### config.mk
export PLATFORM = asap7
export DESIGN_NAME = spi_cmd_decoder
export DESIGN_NICKNAME = d
export VERILOG_FILES = /design/src/rtl/spi_cmd_decoder.sv
export SDC_FILE = /design/constraint.sdc
export NUM_CORES = 1
export LEC_CHECK = 0
export ABC_CLOCK_PERIOD_IN_PS = 160
export BUFFER_PORTS_ARGS = -buffer_cell BUFx2_ASAP7_75t_R
export CAP_MARGIN = 20
export CORE_AREA = 1 1 9.5 7.2
export CORNER = BC
export DETAILED_ROUTE_END_ITERATION = 6
export DIE_AREA = 0 0 10.5 8.2
export HOLD_SLACK_MARGIN = 5.0
export MAX_ROUTING_LAYER = M5
export PLACE_DENSITY = 0.72
export SYNTH_ARGS = -nofsm -noshare
export SYNTH_HDL_FRONTEND = slang
export SYNTH_SLANG_ARGS = --single-unit
### constraint.sdc
# times in ps, capacitances in fF
create_clock -name clk -period 160 [get_ports clk]
set_input_delay 8 -clock clk [delete_from_list [all_inputs] [get_ports clk]]
set_output_delay 8 -clock clk [all_outputs]
set_load 2 [all_outputs]
### src/rtl/spi_cmd_decoder.sv
// spi_cmd_decoder: turns the SPI bridge byte stream into register-file reads and writes.
// Latency: reg_we/reg_re 1 clk after byte_sync; read data appears on data_out 2 clks after the command byte.
// Backpressure: none; the bridge paces bytes and a stalled transaction is aborted after TIMEOUT_CYC clks.
module spi_cmd_decoder #(
    parameter int ADDR_W      = 6,
    parameter int TIMEOUT_CYC = 1024
) (
    input  logic              clk,
    input  logic              rst,
    input  logic              byte_sync,
    input  logic [7:0]        data_in,
    output logic [7:0]        data_out,
    output logic [ADDR_W-1:0] reg_addr,
    output logic [7:0]        reg_wdata,
    output logic              reg_we,
    output logic              reg_re,
    input  logic [7:0]        reg_rdata,
    output logic              busy,
    output logic              err_timeout
);

    // Wide enough to hold TIMEOUT_CYC-1, the terminal count.
    localparam int CNT_W = (TIMEOUT_CYC > 2) ? $clog2(TIMEOUT_CYC) : 1;
    localparam logic [CNT_W-1:0] TERM_CNT = CNT_W'(TIMEOUT_CYC - 1);

    typedef enum logic [1:0] {
        S_CMD   = 2'd0,
        S_WDATA = 2'd1,
        S_RWAIT = 2'd2,
        S_RDATA = 2'd3
    } state_t;

    state_t           state;
    logic [CNT_W-1:0] idle_cnt;
    logic             timeout_hit;

    // A transaction is abandoned only when the terminal count is reached with no byte
    // arriving that same cycle; a coincident byte is processed instead.
    assign timeout_hit = (state != S_CMD) && !byte_sync && (idle_cnt == TERM_CNT);

    // Inactivity counter: only runs while a transaction is open and no byte arrives.
    always_ff @(posedge clk) begin
        if (rst) begin
            idle_cnt <= '0;
        end else if (state == S_CMD || byte_sync || timeout_hit) begin
            idle_cnt <= '0;
        end else begin
            idle_cnt <= idle_cnt + 1'b1;
        end
    end

    // Transaction FSM with registered strobes, data and status outputs.
    always_ff @(posedge clk) begin
        if (rst) begin
            state       <= S_CMD;
            data_out    <= 8'h00;
            reg_addr    <= '0;
            reg_wdata   <= 8'h00;
            reg_we      <= 1'b0;
            reg_re      <= 1'b0;
            busy        <= 1'b0;
            err_timeout <= 1'b0;
        end else begin
            reg_we      <= 1'b0;
            reg_re      <= 1'b0;
            err_timeout <= 1'b0;
            if (timeout_hit) begin
                // Abort: no strobe, address left as it was, MISO back to idle.
                state       <= S_CMD;
                data_out    <= 8'h00;
                busy        <= 1'b0;
                err_timeout <= 1'b1;
            end else begin
                case (state)
                    S_CMD: begin
                        if (byte_sync) begin
                            reg_addr <= data_in[ADDR_W-1:0];
                            busy     <= 1'b1;
                            if (data_in[7]) begin
                                state <= S_WDATA;
                            end else begin
                                reg_re <= 1'b1;
                                state  <= S_RWAIT;
                            end
                        end
                    end
                    S_WDATA: begin
                        if (byte_sync) begin
                            reg_wdata <= data_in;
                            reg_we    <= 1'b1;
                            busy      <= 1'b0;
                            state     <= S_CMD;
                        end
                    end
                    S_RWAIT: begin
                        // The register file answers reg_addr during the reg_re cycle;
                        // capture it at the end of that cycle. Bytes here cannot occur
                        // at the guaranteed byte period and are ignored.
                        data_out <= reg_rdata;
                        state    <= S_RDATA;
                    end
                    S_RDATA: begin
                        // Dummy byte shifted out the read value; its content is ignored.
                        if (byte_sync) begin
                            data_out <= 8'h00;
                            busy     <= 1'b0;
                            state    <= S_CMD;
                        end
                    end
                    default: begin
                        state <= S_CMD;
                        busy  <= 1'b0;
                    end
                endcase
            end
        end
    end

endmodule

### asap7_excerpts/config.mk
# Some lines of asap7/config.mk
# A value set with ?= is a default, which the design's own settings replace.
export DONT_USE_CELLS          = *x1p*_ASAP7* *xp*_ASAP7*
export DONT_USE_CELLS          += SDF* ICG*
export PLACE_DENSITY ?= 0.60
export MIN_ROUTING_LAYER       ?= M2
export MIN_CLK_ROUTING_LAYER   ?= M4
export MAX_ROUTING_LAYER       ?= M7
### asap7_excerpts/tech.lef
# Some lines of asap7/lef/asap7_tech_1x_201209.lef
LAYER M2
  TYPE ROUTING ;
  DIRECTION HORIZONTAL ;
  WIDTH 0.018 ;
  PITCH 0.045 0.036 ;
END M2
LAYER M3
  TYPE ROUTING ;
  DIRECTION VERTICAL ;
  PITCH 0.036 ;
  WIDTH 0.018 ;
END M3
LAYER M4
  TYPE ROUTING ;
  DIRECTION HORIZONTAL ;
  PITCH 0.048 ;
  WIDTH 0.024 ;
END M4
LAYER M5
  TYPE ROUTING ;
  DIRECTION VERTICAL ;
  PITCH 0.048 ;
  WIDTH 0.024 ;
END M5
LAYER M6
  TYPE ROUTING ;
  DIRECTION HORIZONTAL ;
  PITCH 0.064 ;
  WIDTH 0.032 ;
END M6
LAYER M7
  TYPE ROUTING ;
  DIRECTION VERTICAL ;
  PITCH 0.064 ;
  WIDTH 0.032 ;
  TYPE ROUTING ;
  DIRECTION VERTICAL ;
END M7
# Some lines of asap7/lef/asap7sc7p5t_28_R_1x_220121a.lef
SITE asap7sc7p5t
  CLASS CORE ;
  SIZE 0.054 BY 0.270 ;
END asap7sc7p5t
### asap7_excerpts/setRC.tcl
# Some lines of asap7/setRC.tcl
# kohm/um and fF/um, for estimates until the routed wires are extracted.
set_layer_rc -layer M2 -resistance 4.62311E-02 -capacitance 1.84542E-01
set_layer_rc -layer M3 -resistance 3.63251E-02 -capacitance 1.53955E-01
set_layer_rc -layer M4 -resistance 2.03083E-02 -capacitance 1.89434E-01
set_layer_rc -layer M5 -resistance 1.93005E-02 -capacitance 1.71593E-01
set_layer_rc -layer M6 -resistance 1.18619E-02 -capacitance 1.76146E-01
set_layer_rc -layer M7 -resistance 1.25311E-02 -capacitance 1.47030E-01
set_wire_rc -signal -resistance 3.23151E-02 -capacitance 1.73323E-01
set_wire_rc -clock -resistance 5.13971E-02 -capacitance 1.44549E-01
### asap7_excerpts/cells.lib
/* Parts of the Liberty data used for synthesis and timing (excerpt, values as in the source).
   Cells: for some kinds of gate, the type with the most total area after synthesis of the first
   run. It also covers part of the worst setup path after synthesis of the first run. Some of that
   path's arcs have their delay table, with only the index points near the path's slews and loads.
   All files have the units and conditions of the first. Everything else is left out. */
/* asap7/lib/NLDM/asap7sc7p5t_INVBUF_RVT_FF_nldm_220122.lib.gz */
library (asap7sc7p5t_INVBUF_RVT_FF_nldm_211120) {
  delay_model : table_lookup;
  capacitive_load_unit (1,ff);
  leakage_power_unit : "1pW";
  time_unit : "1ps";
  voltage_unit : "1V";
  input_threshold_pct_fall : 50;
  input_threshold_pct_rise : 50;
  nom_temperature : 0;
  nom_voltage : 0.77;
  output_threshold_pct_fall : 50;
  output_threshold_pct_rise : 50;
  slew_lower_threshold_pct_fall : 10;
  slew_lower_threshold_pct_rise : 10;
  slew_upper_threshold_pct_fall : 90;
  slew_upper_threshold_pct_rise : 90;
  operating_conditions (PVT_0P77V_0C) {
    process : 1;
    temperature : 0;
    voltage : 0.77;
  }
  cell (INVx1_ASAP7_75t_R) {
    area : 0.04374;
    leakage_power () {
      value : 32.6162;
    }
    pin (Y) {
      direction : output;
      function : "!A";
    }
    pin (A) {
      direction : input;
      capacitance : 0.683716;
      rise_capacitance : 0.683678;
      fall_capacitance : 0.683716;
    }
  }
}
/* asap7/lib/NLDM/asap7sc7p5t_OA_RVT_FF_nldm_211120.lib.gz */
library (asap7sc7p5t_OA_RVT_FF_nldm_211120) {
  cell (OA211x2_ASAP7_75t_R) {
    area : 0.11664;
    leakage_power () {
      value : 109.87;
    }
    pin (Y) {
      direction : output;
      function : "(A1 * B * C) + (A2 * B * C)";
    }
    pin (A1) {
      direction : input;
      capacitance : 0.541166;
      rise_capacitance : 0.536639;
      fall_capacitance : 0.541166;
    }
    pin (A2) {
      direction : input;
      capacitance : 0.570419;
      rise_capacitance : 0.570067;
      fall_capacitance : 0.570419;
    }
    pin (B) {
      direction : input;
      capacitance : 0.437017;
      rise_capacitance : 0.437017;
      fall_capacitance : 0.430291;
    }
    pin (C) {
      direction : input;
      capacitance : 0.447261;
      rise_capacitance : 0.447261;
      fall_capacitance : 0.439142;
    }
  }
}
/* asap7/lib/NLDM/asap7sc7p5t_SIMPLE_RVT_FF_nldm_211120.lib.gz */
library (asap7sc7p5t_SIMPLE_RVT_FF_nldm_250407) {
  lu_table_template (delay_template_7x7) {
    variable_1 : input_net_transition;
    variable_2 : total_output_net_capacitance;
  }
  cell (AND2x2_ASAP7_75t_R) {
    area : 0.08748;
    cell_leakage_power : 91.3895;
    leakage_power () {
      value : 91.3895;
    }
    pin (Y) {
      direction : output;
      function : "(A * B)";
      timing () {
        related_pin : "A";
        timing_sense : positive_unate;
        timing_type : combinational;
        cell_rise (delay_template_7x7) {
          index_1 ("5, 10");
          index_2 ("1.44, 2.88");
          values ( \
            "14.6598, 17.17", \
            "15.6383, 18.1461" \
          );
        }
      }
    }
    pin (A) {
      direction : input;
      capacitance : 0.565527;
      rise_capacitance : 0.565527;
      fall_capacitance : 0.554236;
    }
    pin (B) {
      direction : input;
      capacitance : 0.577011;
      rise_capacitance : 0.576139;
      fall_capacitance : 0.577011;
    }
  }
  cell (NAND2x1_ASAP7_75t_R) {
    area : 0.08748;
    cell_leakage_power : 73.0228;
    leakage_power () {
      value : 73.0228;
    }
    pin (Y) {
      direction : output;
      function : "(!A) + (!B)";
    }
    pin (A) {
      direction : input;
      capacitance : 1.07898;
      rise_capacitance : 1.07898;
      fall_capacitance : 1.04531;
    }
    pin (B) {
      direction : input;
      capacitance : 1.08055;
      rise_capacitance : 1.07894;
      fall_capacitance : 1.08055;
    }
  }
  cell (OR3x1_ASAP7_75t_R) {
    area : 0.08748;
    pin (Y) {
      direction : output;
      function : "(A) + (B) + (C)";
      timing () {
        related_pin : "C";
        timing_sense : positive_unate;
        timing_type : combinational;
        cell_fall (delay_template_7x7) {
          index_1 ("10, 20, 40, 80");
          index_2 ("1.44, 2.88, 5.76");
          values ( \
            "23.1986, 27.4568, 34.8433", \
            "24.8895, 29.1497, 36.5426", \
            "27.5249, 31.9081, 39.4055", \
            "31.6153, 36.1276, 43.787" \
          );
        }
      }
    }
    pin (A) {
      direction : input;
      capacitance : 0.653695;
      rise_capacitance : 0.653695;
      fall_capacitance : 0.652467;
    }
    pin (B) {
      direction : input;
      capacitance : 0.613187;
      rise_capacitance : 0.60146;
      fall_capacitance : 0.613187;
    }
    pin (C) {
      direction : input;
      capacitance : 0.646268;
      rise_capacitance : 0.633163;
      fall_capacitance : 0.646268;
    }
  }
  cell (OR4x2_ASAP7_75t_R) {
    area : 0.11664;
    pin (Y) {
      direction : output;
      function : "(A) + (B) + (C) + (D)";
      timing () {
        related_pin : "A";
        timing_sense : positive_unate;
        timing_type : combinational;
        cell_fall (delay_template_7x7) {
          index_1 ("20, 40");
          index_2 ("2.88, 5.76, 11.52");
          values ( \
            "34.8224, 40.0703, 48.6542", \
            "40.4556, 45.665, 54.2559" \
          );
        }
      }
    }
    pin (A) {
      direction : input;
      capacitance : 0.656953;
      rise_capacitance : 0.656953;
      fall_capacitance : 0.655805;
    }
    pin (B) {
      direction : input;
      capacitance : 0.61397;
      rise_capacitance : 0.602273;
      fall_capacitance : 0.61397;
    }
    pin (C) {
      direction : input;
      capacitance : 0.611683;
      rise_capacitance : 0.599487;
      fall_capacitance : 0.611683;
    }
    pin (D) {
      direction : input;
      capacitance : 0.629715;
      rise_capacitance : 0.616013;
      fall_capacitance : 0.629715;
    }
  }
  cell (XOR2x2_ASAP7_75t_R) {
    area : 0.16038;
    pin (Y) {
      direction : output;
      function : "(A * !B) + (!A * B)";
      timing () {
        related_pin : "B";
        timing_sense : non_unate;
        timing_type : combinational;
        cell_rise (delay_template_7x7) {
          index_1 ("10, 20");
          index_2 ("1.44, 2.88, 5.76");
          values ( \
            "25.3921, 28.0178, 32.4869", \
            "28.3523, 30.9757, 35.4471" \
          );
        }
      }
    }
    pin (A) {
      direction : input;
      capacitance : 0.995826;
      rise_capacitance : 0.918719;
      fall_capacitance : 0.995826;
    }
    pin (B) {
      direction : input;
      capacitance : 1.08174;
      rise_capacitance : 1.08174;
      fall_capacitance : 1.0752;
    }
  }
}
/* asap7/lib/NLDM/asap7sc7p5t_SEQ_RVT_FF_nldm_220123.lib */
library (asap7sc7p5t_SEQ_RVT_FF_nldm_220123) {
  lu_table_template (delay_template_7x7) {
    variable_1 : input_net_transition;
    variable_2 : total_output_net_capacitance;
  }
  cell (DFFHQNx1_ASAP7_75t_R) {
    area : 0.2916;
    leakage_power () {
      value : 150.698;
    }
    pin (QN) {
      direction : output;
      function : "IQN";
      timing () {
        related_pin : "CLK";
        timing_sense : non_unate;
        timing_type : rising_edge;
        cell_fall (delay_template_7x7) {
          index_1 ("5, 10, 20");
          index_2 ("2.88, 5.76");
          values ( \
            "41.5655, 50.4255", \
            "43.095, 51.954", \
            "45.8049, 54.6668" \
          );
        }
      }
    }
    pin (CLK) {
      direction : input;
      capacitance : 0.52201;
      rise_capacitance : 0.517449;
      fall_capacitance : 0.52201;
    }
    pin (D) {
      direction : input;
      capacitance : 0.62135;
      rise_capacitance : 0.62135;
      fall_capacitance : 0.619256;
    }
    ff (IQN,IQNN) {
      clocked_on : "CLK";
      next_state : "!D";
    }
  }
}
== After elaboration in Yosys (flattened, before gate mapping) ==
Index checks and enable logic that the tools add are counted.

* Register bits: 38
* Input port bits: 19
* Output and inout port bits: 26
* Logic and storage cells: 52

* Bitwise gates (word level): 4
* Equal/unequal tests: 7
* Reduce and logical (&&, ||, !) cells: 19
* Add/subtract/negate cells: 1
* Multiplexer cells: 12

{| class="wikitable"
|+ Operator list
! operator !! count
|-
| $pmux 8 s2 || 1
|-
| $add 10x1->10 const B || 1
|-
| $eq 10x10->1 const B || 1
|-
| $reduce_and 3->1 || 3
|-
| $mux 8 || 1
|-
| $mux 2 || 3
|-
| $pmux 2 s3 || 1
|-
| $reduce_bool 2->1 || 3
|-
| $reduce_or 2->1 || 3
|-
| $mux 1 || 5
|-
| $eq 2x2->1 const B || 2
|-
| $ne 2x2->1 const B || 2
|-
| $not 1->1 || 4
|-
| $reduce_and 2->1 || 2
|-
| $reduce_or 4->1 || 1
|-
| $reduce_or 3->1 || 1
|-
| $eq 2x1->1 const B || 1
|-
| $logic_and 1x1->1 || 2
|-
| $logic_not 2->1 || 1
|-
| $logic_or 1x1->1 || 2
|-
| $ne 2x1->1 const B || 1
|-
| $pmux 1 s2 || 1
|-
| $logic_not 1->1 || 1
|}

== Logic depth before layout (Yosys ltp) ==
Gate-level depths: netlist of the first run.

* Word-level depth: 5
* Depth in mapped cells: 7

== Least setup slack after synthesis of the first run ==
No wires, ideal clock.

* Kind: reg2reg
* From: register idle_cnt[0]
* To: register idle_cnt[6]
* Data arrival time: 153.7 ps
* Path buffers: 0
* Cell stages (with the launch flop): 5
* Setup slack: -8.8 ps
* Clock period less this slack: 168.8 ps
* Cells stage by stage: DFFHQNx1 > OR4x2 > OR3x1 > XOR2x2 > AND2x2

* Longest elaborated chain between the ends: 4
* Elaborated cells on any way between the ends: 5
* Classes of those cells: add/sub: 1; eq/ne: 1; reduce/logical: 3

{| class="wikitable"
|+ Ends and longest elaborated chain
! item !! line !! RTL
|-
| start, declared || 34 || <nowiki>logic [CNT_W-1:0] idle_cnt;</nowiki>
|-
| start signal, assigned || 48 || <nowiki>idle_cnt <= idle_cnt + 1'b1;</nowiki>
|-
| parallel branches: the longest is 4 deep, another holds $add 10x1->10 || - ||
|}

Parallel ways; which one is timed is not known.
A chain may end at the register's enable or synchronous reset.

== Final worst setup path of the first run ==
* From: register idle_cnt[2]
* To: register idle_cnt[6]

The elaborated chain is that of the path after synthesis.

== Cells and area after synthesis of the first run, for the excerpt's cell types ==
{| class="wikitable"
|+ Cells by type
! library cell !! count !! total area (um2)
|-
| DFFHQNx1 || 38 || 11.081
|-
| OA211x2 || 14 || 1.633
|-
| NAND2x1 || 17 || 1.487
|-
| INVx1 || 32 || 1.400
|-
| AND2x2 || 14 || 1.225
|-
| XOR2x2 || 4 || 0.642
|-
| OR3x1 || 7 || 0.612
|-
| OR4x2 || 1 || 0.117
|-
| other types (13) || 41 || 3.995
|-
| total || 168 || 22.191
|}

== Slew, load and delay along the worst setup path after synthesis of the first run ==
No wires, ideal clock.

* Kind: reg2reg
* Launch clock arrival: 0.0 ps

{| class="wikitable"
|+ Arc by arc
! library cell !! arc !! transitions !! input slew (ps) !! fanout !! load capacitance (fF) !! arc delay (ps)
|-
| DFFHQNx1 || CLK -> QN || rise -> fall || 0.0 || 5 || 4.08 || 43.7
|-
| OR4x2 || A -> Y || fall -> fall || 30.4 || 6 || 4.64 || 40.9
|-
| OR3x1 || C -> Y || fall -> fall || 20.6 || 3 || 2.81 || 29.0
|-
| XOR2x2 || B -> Y || fall -> rise || 18.9 || 1 || 0.57 || 26.4
|-
| AND2x2 || A -> Y || rise -> rise || 6.6 || 1 || 0.62 || 13.5
|}

* Data arrival time: 153.7 ps
* Data required time: 144.9 ps
* Setup slack: -8.8 ps

==> flow_summary.json, run 1 <==
{
  "core_area_um2": 50.0,
  "grtUsagem4_pct": 2.38,
  "ys_seq_area_share_pct": 49.9,
  "vias": 1694,
  "setup_violations": 0,
  "cts_max_path_buffers": 2,
  "hold_viol_final": 0,
  "max_stage_delay_ps": 41,
  "first_pass_iters": 3,
  "netlist_area_um2": 22.2,
  "critPathKind": "reg -> reg",
  "cts_tree": "built",
  "finClkSkew_ps": 4.28,
  "grt_max_degree": 18,
  "busiest_layer": "M2",
  "num_rows": 22,
  "power_uw": 715,
  "power_density_nw_per_um2": 23300,
  "cellLeakagePower_nw": 19.8,
  "yosysWarnings": 1,
  "worst_pin_slew_ps": 35.9,
  "holdCritPathClass": "in -> reg",
  "cts_buffers": 5,
  "wl_um": 403,
  "grt_usage_pct": 8.07,
  "path_clk_slew_ps": 28,
  "multiInputGateArea_um2": 9.10,
  "rsz0062_at_grt": "yes",
  "grt_util_m2_pct": 13.1,
  "gp_routability_congestion": 0.541,
  "crit_buf_inv": 0,
  "dp_cells": 265,
  "grt_pass1_wl_um": 702,
  "die_h_um": 8.20,
  "grt-ovfl-total": 0,
  "ys_seq_elements": 38,
  "required_ps": 191,
  "worst_ep_arrival_time_ps": 188,
  "ant_nets": 0,
  "antenna_cells": 0,
  "synth_cell_types": 21,
  "min_period_over_period_pct": 98.0,
  "cap_violations": 0,
  "cp-end-kind": "flip-flop",
  "start_kind": "flip-flop",
  "syn_avg_cell_area_um2": 0.132,
  "final_cells": 306,
  "drive_above_1_share_pct": 53.4,
  "numClockSinks": 38,
  "post_drt_wl_per_cell_um": 1.32,
  "hpwl_um": 286,
  "vdd_ir_drop_max_mv": 7.06,
  "fin_nets": 280,
  "initial_core_util_pct": 44.3,
  "ioPinCount": 45,
  "h-tree-depth": 2,
  "fmax_mhz": 6380,
  "syn_nets": 187,
  "drtIter0Drc": 43,
  "area_delta_synth_final_pct": 38.4,
  "slowest_stage": "DFFHQNx1",
  "postSynthCellCount": 168,
  "insertion_delay_ps": 39,
  "maxSlewHeadroom_pct": 88.8,
  "dieWidth_um": 10.5,
  "fin_setup_tns_ps": 0,
  "drv_slew": 0,
  "grt_pass1_vias": 1649,
  "n_fill_cell": 267,
  "critPathMaxFanout": 5,
  "cts_root_buf": "BUFx2",
  "crit_family": "simple AND/OR/NAND/NOR gates",
  "vias_per_cell": 5.54,
  "crit_chain": "OR4x2 -> OR3x1 -> XOR2x2 -> AND2x2",
  "io_buffers": 44,
  "grtUsagem3_pct": 11.8,
  "seq_area_um2": 11.1,
  "status": "complete, no violations",
  "drc_errors": 0,
  "finalCriticalPeriod_ps": 157,
  "fp.dieArea_um2": 86.1
}
==> layer usage <==
layer	wire length, µm	vias to the layer above
M2	158	844
M5	34	0
M6	0	0
M1	-	731
M7	0	-
M4	28	39
M3	182	80
==> metrics by stage <==
step | cell area [µm²] | util (%) | setup WS (ps) | hold slack (ps)
2_1_floorplan | 22.3 | - | -8.15 | 4.40
3_3_place_gp | 27.7 | 55.3 | 3.89 | 22.5
3_5_place_dp | 27.7 | 55.3 | 1.40 | 22.7
4_1_cts | 30.5 | 60.9 | 2.53 | 5.64
5_1_grt | 30.7 | 61.4 | -0.795 | 5.80
6_report | 30.7 | 61.4 | 3.26 | 6.47
==> where the power goes <==
| group | leakage (nW) | internal, mW | switching (mW) |
|---|---|---|---|
| clock | 0.402 | 0.0642 | 0.122 |
| sequential | 6.21 | 0.381 | 0.0101 |
| combinational | 13.1 | 0.0771 | 0.0610 |
==> logic make-up after synthesis <==
logic type	Yosys count	share of synthesized area (%)
and+or+nand+nor	54	21.6
buffers and inverters	40	9.59
DFF	38	49.9
AOI/OAI and AO/OA	32	16.0
xor gates and xnor gates	4	2.89
==> registers in the layout, summed over array words and instances (netlist names) <==
register,cells
busy,1
data_out,8
err_timeout,1
idle_cnt,10
reg_addr,6
reg_re,1
reg_wdata,8
reg_we,1
state,2
==> cell usage in the layout, fill, tap and decap left out <==
cell type,instances
BUFx6f,2
DFFHQNx1,38
NAND2x1,17
AND2x2,12
OA211x2,14
OR4x1,1
OAI21x1,3
AND2x4,2
OR2x2,2
OA21x2,3
AND5x1,1
AND3x1,8
INVx3,2
INVx1,32
BUFx2,81
AO21x1,5
BUFx3,16
XOR2x2,4
BUFx4f,1
OR4x2,1
NOR2x1,3
OR3x1,7
AO32x1,7
==> Yosys cell counts (all sizes together) <==
cell	number	area [µm²]
INV	32	1.40
NAND2	17	1.49
BUF	8	0.729
NOR2	3	0.262
AND3	8	0.700
OR3	7	0.612
OAI21	3	0.350
AND5	1	0.117
AND2	14	1.22
OA211	14	1.63
AO32	7	0.816
DFFHQN	38	11.1
AO21	5	0.437
OA21	3	0.306
XOR2	4	0.642
OR2	2	0.175
OR4	2	0.219
==> path summary, 6_finish.rpt <==
kind                            cells after the start          end  slack (ps)          from
worst max-delay path                                4  idle_cnt[6]           3   idle_cnt[2]
worst min-delay path                                4  data_out[1]           6  reg_rdata[1]
worst max register to register                      4  idle_cnt[6]           3   idle_cnt[2]
worst min register to register                      2  idle_cnt[3]          46   idle_cnt[3]
==> timing repair <==
item | in CTS | in global routing
setup endpoints to repair | 0 | 1
setup buffers | 0 | 1
hold endpoints to repair | 27 | 2
resized for setup | 0 | 0
hold buffers | 30 | 2
==> worst min-delay path: stages <==
cell    delay, ps
BUFx2          10
BUFx2          12
AO32x1         17
AND2x4         12
==> final cells by class <==
class | count | area share (%)
Sequential cell | 38 | 36.1
Timing Repair Buffer | 94 | 23.5
Tap cell | 44 | 4.18
Clock buffer | 6 | 1.57
Clock inverter | 2 | 0.475
Inverter | 32 | 4.56
Multi-Input combinational cell | 90 | 29.6
No activity file was read; power rests on OpenSTA's default activity.
==> run 2: changes to the inputs <==
--- a/config.mk
+++ b/config.mk
@@ -5,13 +5,14 @@
 export SDC_FILE = /design/constraint.sdc
 export NUM_CORES = 1
 export LEC_CHECK = 0
-export ABC_CLOCK_PERIOD_IN_PS = 160
+export ABC_CLOCK_PERIOD_IN_PS = 135
 export BUFFER_PORTS_ARGS = -buffer_cell BUFx2_ASAP7_75t_R
 export CAP_MARGIN = 20
 export CORE_AREA = 1 1 9.5 7.2
 export CORNER = BC
 export DETAILED_ROUTE_END_ITERATION = 6
 export DIE_AREA = 0 0 10.5 8.2
+export GPL_TIMING_DRIVEN = 0
 export HOLD_SLACK_MARGIN = 5.0
 export MAX_ROUTING_LAYER = M5
 export PLACE_DENSITY = 0.72
==> constraint.sdc (replaced) <==
# times in ps, capacitances in fF
create_clock -name clk -period 135 [get_ports clk]
set_input_delay 6.75 -clock clk [delete_from_list [all_inputs] [get_ports clk]]
set_output_delay 6.75 -clock clk [all_outputs]
set_load 2 [all_outputs]
==> run 2 against run 1 <==
Against the previous run: the flow now finishes with violations (setup timing); wire length grew 12%; critical path depth is the same; power grew 42%; combinational power grew 38%; register-to-register slack lost 27 ps; non-clock buffer count grew 9; cell area grew 7.5%; fmax shrank 1.1%; final cell count grew 2.9%; hold slack lost 0.62 ps; global-route usage grew 0.45 points.
==> flow_summary.json, run 2 (synthesized netlist as in run 1, its figures left out) <==
{
  "status": "complete, but fails checks",
  "start_kind": "flip-flop",
  "h-tree-depth": 2,
  "path_clk_slew_ps": 28,
  "insertion_delay_ps": 39,
  "first_pass_iters": 4,
  "finClkSkew_ps": 4.24,
  "final_common_cell": "BUFx2",
  "fmax_mhz": 6310,
  "io_buffers": 43,
  "combinationalPowerShare_pct": 18.6,
  "seqPwrFrac_pct": 45.6,
  "grt_usage_pct": 8.52,
  "timing.rr.start": "idle_cnt[3]",
  "dieWidth_um": 10.5,
  "final_cell_mix": "BUFx2 (84), DFFHQNx1 (38), INVx1 (32)",
  "largest_register_ffs": 10,
  "initial_core_util_pct": 44.3,
  "top_regs": "idle_cnt: 10 flops, data_out: 8 flops, reg_wdata: 8 flops",
  "drv_slew": 0,
  "rsz0062_at_grt": "yes",
  "hold_viol_final": 0,
  "vias": 1761,
  "fin_setup_tns_ps": -452,
  "intPower_uw": 778,
  "worst_pin_slew_ps": 29.9,
  "vias_per_cell": 5.59,
  "cts_root_buf": "BUFx2",
  "drive_above_1_share_pct": 57.2,
  "critPathKind": "reg -> reg",
  "num_rows": 22,
  "n_fill_cell": 244,
  "critPathMaxFanout": 4,
  "grt_pass1_vias": 1708,
  "required_ps": 166,
  "ant_nets": 0,
  "cts_buffers": 5,
  "crit_chain": "OR4x2 -> OR3x1 -> XOR2x2 -> AND2x2",
  "swShare_pct": 23.6,
  "whs_ps": 5.85,
  "top_register": "idle_cnt",
  "violations": "setup timing",
  "power_density_nw_per_um2": 30900,
  "min-delay-start": "byte_sync",
  "numClockSinks": 38,
  "gp_routability_congestion": 0.579,
  "antenna_cells": 0,
  "p_switching_uw": 241,
  "wl_um": 450,
  "cap_violations": 0,
  "ioPinCount": 45,
  "cts_max_path_buffers": 2,
  "power_mw": 1.02,
  "grt_max_degree": 13,
  "maxSlewHeadroom_pct": 90.7,
  "max_stage_delay_ps": 44,
  "holdCritPathClass": "in -> reg",
  "clockPowerShare_pct": 35.7,
  "die_h_um": 8.20,
  "drtIter0Drc": 34,
  "grt-ovfl-total": 0,
  "worst_ep_arrival_time_ps": 189,
  "worst_slack_ps": -23.5,
  "drc_errors": 0,
  "core_area_um2": 50.0,
  "min_period_over_period_pct": 117,
  "cp-end-kind": "flip-flop",
  "area_delta_synth_final_pct": 48.8,
  "post_drt_wl_per_cell_um": 1.43,
  "fp.dieArea_um2": 86.1,
  "cellLeakagePower_nw": 22.8,
  "slowest_stage": "DFFHQNx1",
  "fin_nets": 289,
  "finalCriticalPeriod_ps": 158,
  "cp-startpoint": "idle_cnt[3]",
  "vdd_ir_drop_max_mv": 12.4,
  "hpwl_um": 286,
  "cts_tree": "built",
  "grt_pass1_wl_um": 730,
  "setup_violations": 36
}
run 2: final timing paths:
kind | endpoint | slack, ps | cells after the start
setup / recovery | idle_cnt[6] | -23 | 4
hold reg to reg | idle_cnt[7] | 46 | 2
hold / removal | state[1] | 6 | 4
setup reg to reg | idle_cnt[6] | -23 | 4
run 2: what timing repair did:
| action | in CTS | in global routing |
|---|---|---|
| setup endpoints to repair | 36 | 36 |
| hold endpoints to repair | 36 | 2 |
| gates cloned | 3 | 0 |
| setup buffers | 15 | 3 |
| resized for setup | 13 | 4 |
| pin swaps | 18 | 2 |
| hold buffers | 30 | 2 |
run 2: worst max-delay path: cells and delay by family, from the launching register on:
family	cells	cell delay, ps
DFF	1	43
and+or+nand+nor	3	80
xor gates and xnor gates	1	26
run 2: metal layers:
metal  GRT usage, %  wire length (µm)  up-vias
M1                -                 -      749
M6                -                 0        0
M7                -                 0        -
M2             14.8               190      885
M4             3.22                44       23
M5             2.24                15        0
M3             11.9               198      104
run 2: per-stage QoR:
step           instance area [µm²]  cells  utilization, %  setup WS [ps]
2_1_floorplan                 22.5    168               -          -33.0
3_3_place_gp                  26.9    255            53.7          -42.3
3_5_place_dp                  26.9    255            53.7          -41.7
4_1_cts                       32.5    311            65.0          -20.9
5_1_grt                       33.0    315            66.0          -24.2
6_report                      33.0    315            66.0          -23.5
run 2: cell type report:
class | instances | area (µm²) | share of cell area, %
Buffer | 8 | 1.01 | 3.05
Clock buffer | 8 | 1.15 | 3.49
Inverter | 32 | 1.40 | 4.24
Multi-Input combinational cell | 90 | 9.48 | 28.7
Sequential cell | 38 | 11.1 | 33.6
Tap cell | 44 | 1.28 | 3.89
Timing Repair Buffer | 95 | 7.63 | 23.1
run 2: power by group through the flow:
| stage | registers, mW | clock network, mW | logic (mW) |
|---|---|---|---|
| 6_report | 0.465 | 0.364 | 0.190 |
| 5_1_grt | 0.466 | 0.377 | 0.197 |
| 4_1_cts | 0.464 | 0.364 | 0.181 |
| 3_5_place_dp | 0.482 | 0 | 0.138 |
| 3_3_place_gp | 0.482 | 0 | 0.137 |
| 2_1_floorplan | 0.481 | 0 | 0.0980 |
==> run 3: changes to the inputs <==
--- a/config.mk
+++ b/config.mk
@@ -14,7 +14,6 @@
 export DIE_AREA = 0 0 10.5 8.2
 export GPL_TIMING_DRIVEN = 0
 export HOLD_SLACK_MARGIN = 5.0
-export MAX_ROUTING_LAYER = M5
 export PLACE_DENSITY = 0.72
 export SYNTH_ARGS = -nofsm -noshare
 export SYNTH_HDL_FRONTEND = slang
==> run 3 against run 2 <==
Against the previous run: the flow still finishes with violations (setup timing); die area did not move; power is 0.26% lower; critical path depth unchanged.
==> flow_summary.json, run 3 (synthesized netlist as in run 1, its figures left out) <==
{
  "status": "complete, but fails checks",
  "violations": "setup timing",
  "fin_nets": 289,
  "top_register": "idle_cnt",
  "drc_errors": 0,
  "num_rows": 22,
  "timing.rr.start": "idle_cnt[3]",
  "antenna_cells": 0,
  "area_delta_synth_final_pct": 48.6,
  "drtIter0Drc": 26,
  "worst_slack_ps": -22.4,
  "cts_tree": "built",
  "stdcell_area_um2": 33.0,
  "core_area_um2": 50.0,
  "drive_above_1_share_pct": 57.2,
  "cap_violations": 0,
  "worst_ep_arrival_time_ps": 188,
  "cts_root_buf": "BUFx2",
  "r2r_end": "idle_cnt[6]",
  "cp-end-kind": "flip-flop",
  "grt_pass1_vias": 1721,
  "placed_cell_area_um2": 26.9,
  "numClockSinks": 38,
  "n_fill_cell": 242,
  "holdPathStages": 4,
  "final_cell_mix": "BUFx2 (83), DFFHQNx1 (38), INVx1 (32)",
  "grt_pass1_wl_um": 726,
  "endpoint": "idle_cnt[6]",
  "ant_nets": 0,
  "initial_core_util_pct": 44.3,
  "gp_routability_congestion": 0.522,
  "setup_violations": 36,
  "largest_register_ffs": 10,
  "min_period_over_period_pct": 117,
  "top_regs": "idle_cnt: 10 flops, data_out: 8 flops, reg_wdata: 8 flops",
  "insertion_delay_ps": 39,
  "start_kind": "flip-flop",
  "pre_cts_ws_ps": -41.6,
  "worst_pin_slew_ps": 30.2,
  "hpwl_um": 286,
  "r2r_cells": 4,
  "die_h_um": 8.20,
  "grt-ovfl-total": 0,
  "first_pass_iters": 2,
  "path_clk_slew_ps": 28,
  "ioPinCount": 45,
  "critPathKind": "reg -> reg",
  "fmax_mhz": 6350,
  "fin_setup_tns_ps": -421,
  "fp.dieArea_um2": 86.1,
  "final_common_cell": "BUFx2",
  "finClkSkew_ps": 3.64,
  "drv_slew": 0,
  "dieWidth_um": 10.5,
  "h-tree-depth": 2,
  "vias_per_cell": 5.63,
  "finalCriticalPeriod_ps": 157,
  "cellLeakagePower_nw": 22.8,
  "vdd_ir_drop_max_mv": 12.4,
  "power_density_nw_per_um2": 30800,
  "cp-startpoint": "idle_cnt[3]",
  "post_drt_wl_per_cell_um": 1.42,
  "regToRegSetupSlack_ps": -22,
  "grt_max_degree": 13,
  "io_buffers": 43,
  "maxSlewHeadroom_pct": 90.6,
  "hold_viol_final": 0,
  "wl_um": 448,
  "holdCritPathClass": "in -> reg",
  "required_ps": 166,
  "vias": 1775,
  "cts_buffers": 5,
  "cts_max_path_buffers": 2,
  "critPathMaxFanout": 4,
  "grt_usage_pct": 6.53,
  "rsz0062_at_grt": "yes"
}
-- run 3: cell types whose count changed in the layout (fill, tap and decap cells not counted) --
cell and delta:
AND2x4 -1, BUFx2 -1, AND2x2 +1, BUFx3 +1
-- run 3: area by class of cell --
class / instances / area (µm²) / area share [%]
buffer: 8 / 1.01 / 3.05
sequential: 38 / 11.1 / 33.6
inverter: 32 / 1.40 / 4.24
tap: 44 / 1.28 / 3.89
clock buffer: 8 / 1.15 / 3.49
multi-input combinational: 90 / 9.42 / 28.6
timing repair buffer: 95 / 7.64 / 23.2
-- run 3: worst min-delay path by stage --
stage / from / endpoint
global route: reg_rdata[2] / data_out[2]
finish: byte_sync / state[1]
detailed placement: rst / reg_we
floorplan: rst / reg_we
global placement: rst / reg_we
CTS: reg_rdata[7] / data_out[7]
-- run 3: through the flow --
step                      total power, mW  util (%)  std cells  hold WS, ps
after floorplan                     0.579         -        168         3.11
after global placement              0.620      53.7        255         21.1
after detailed placement            0.620      53.7        255         21.0
after CTS                            1.01      65.0        311         5.59
after global routing                 1.04      65.9        315         4.97
final                                1.02      65.9        315         6.35
-- run 3: repair_timing --
item / 4_1_cts / 5_1_grt
setup endpoints to repair: 36 / 36
endpoints found under the hold margin: 36 / 1
resized for setup: 13 / 3
setup buffers: 15 / 4
pin swaps: 18 / 4
hold buffers: 30 / 1
gates cloned: 3 / 0
-- run 3: worst max-delay path: stages, from the launching register on --
cell,delay (ps)
DFFHQNx1,43
OR4x2,37
OR3x1,28
XOR2x2,26
AND2x2,14
-- run 3: where the power goes --
group	internal (mW)	total, mW	switching, mW
Sequential	0.451	0.465	0.0136
Clock	0.216	0.363	0.147
Combinational	0.109	0.188	0.0788
-- run 3: routing by layer --
layer	track usage, %	routed length (µm)
M6	0	0
M5	2.64	19
M4	3.74	47
M2	14.2	185
M7	0	0
M3	11.6	196
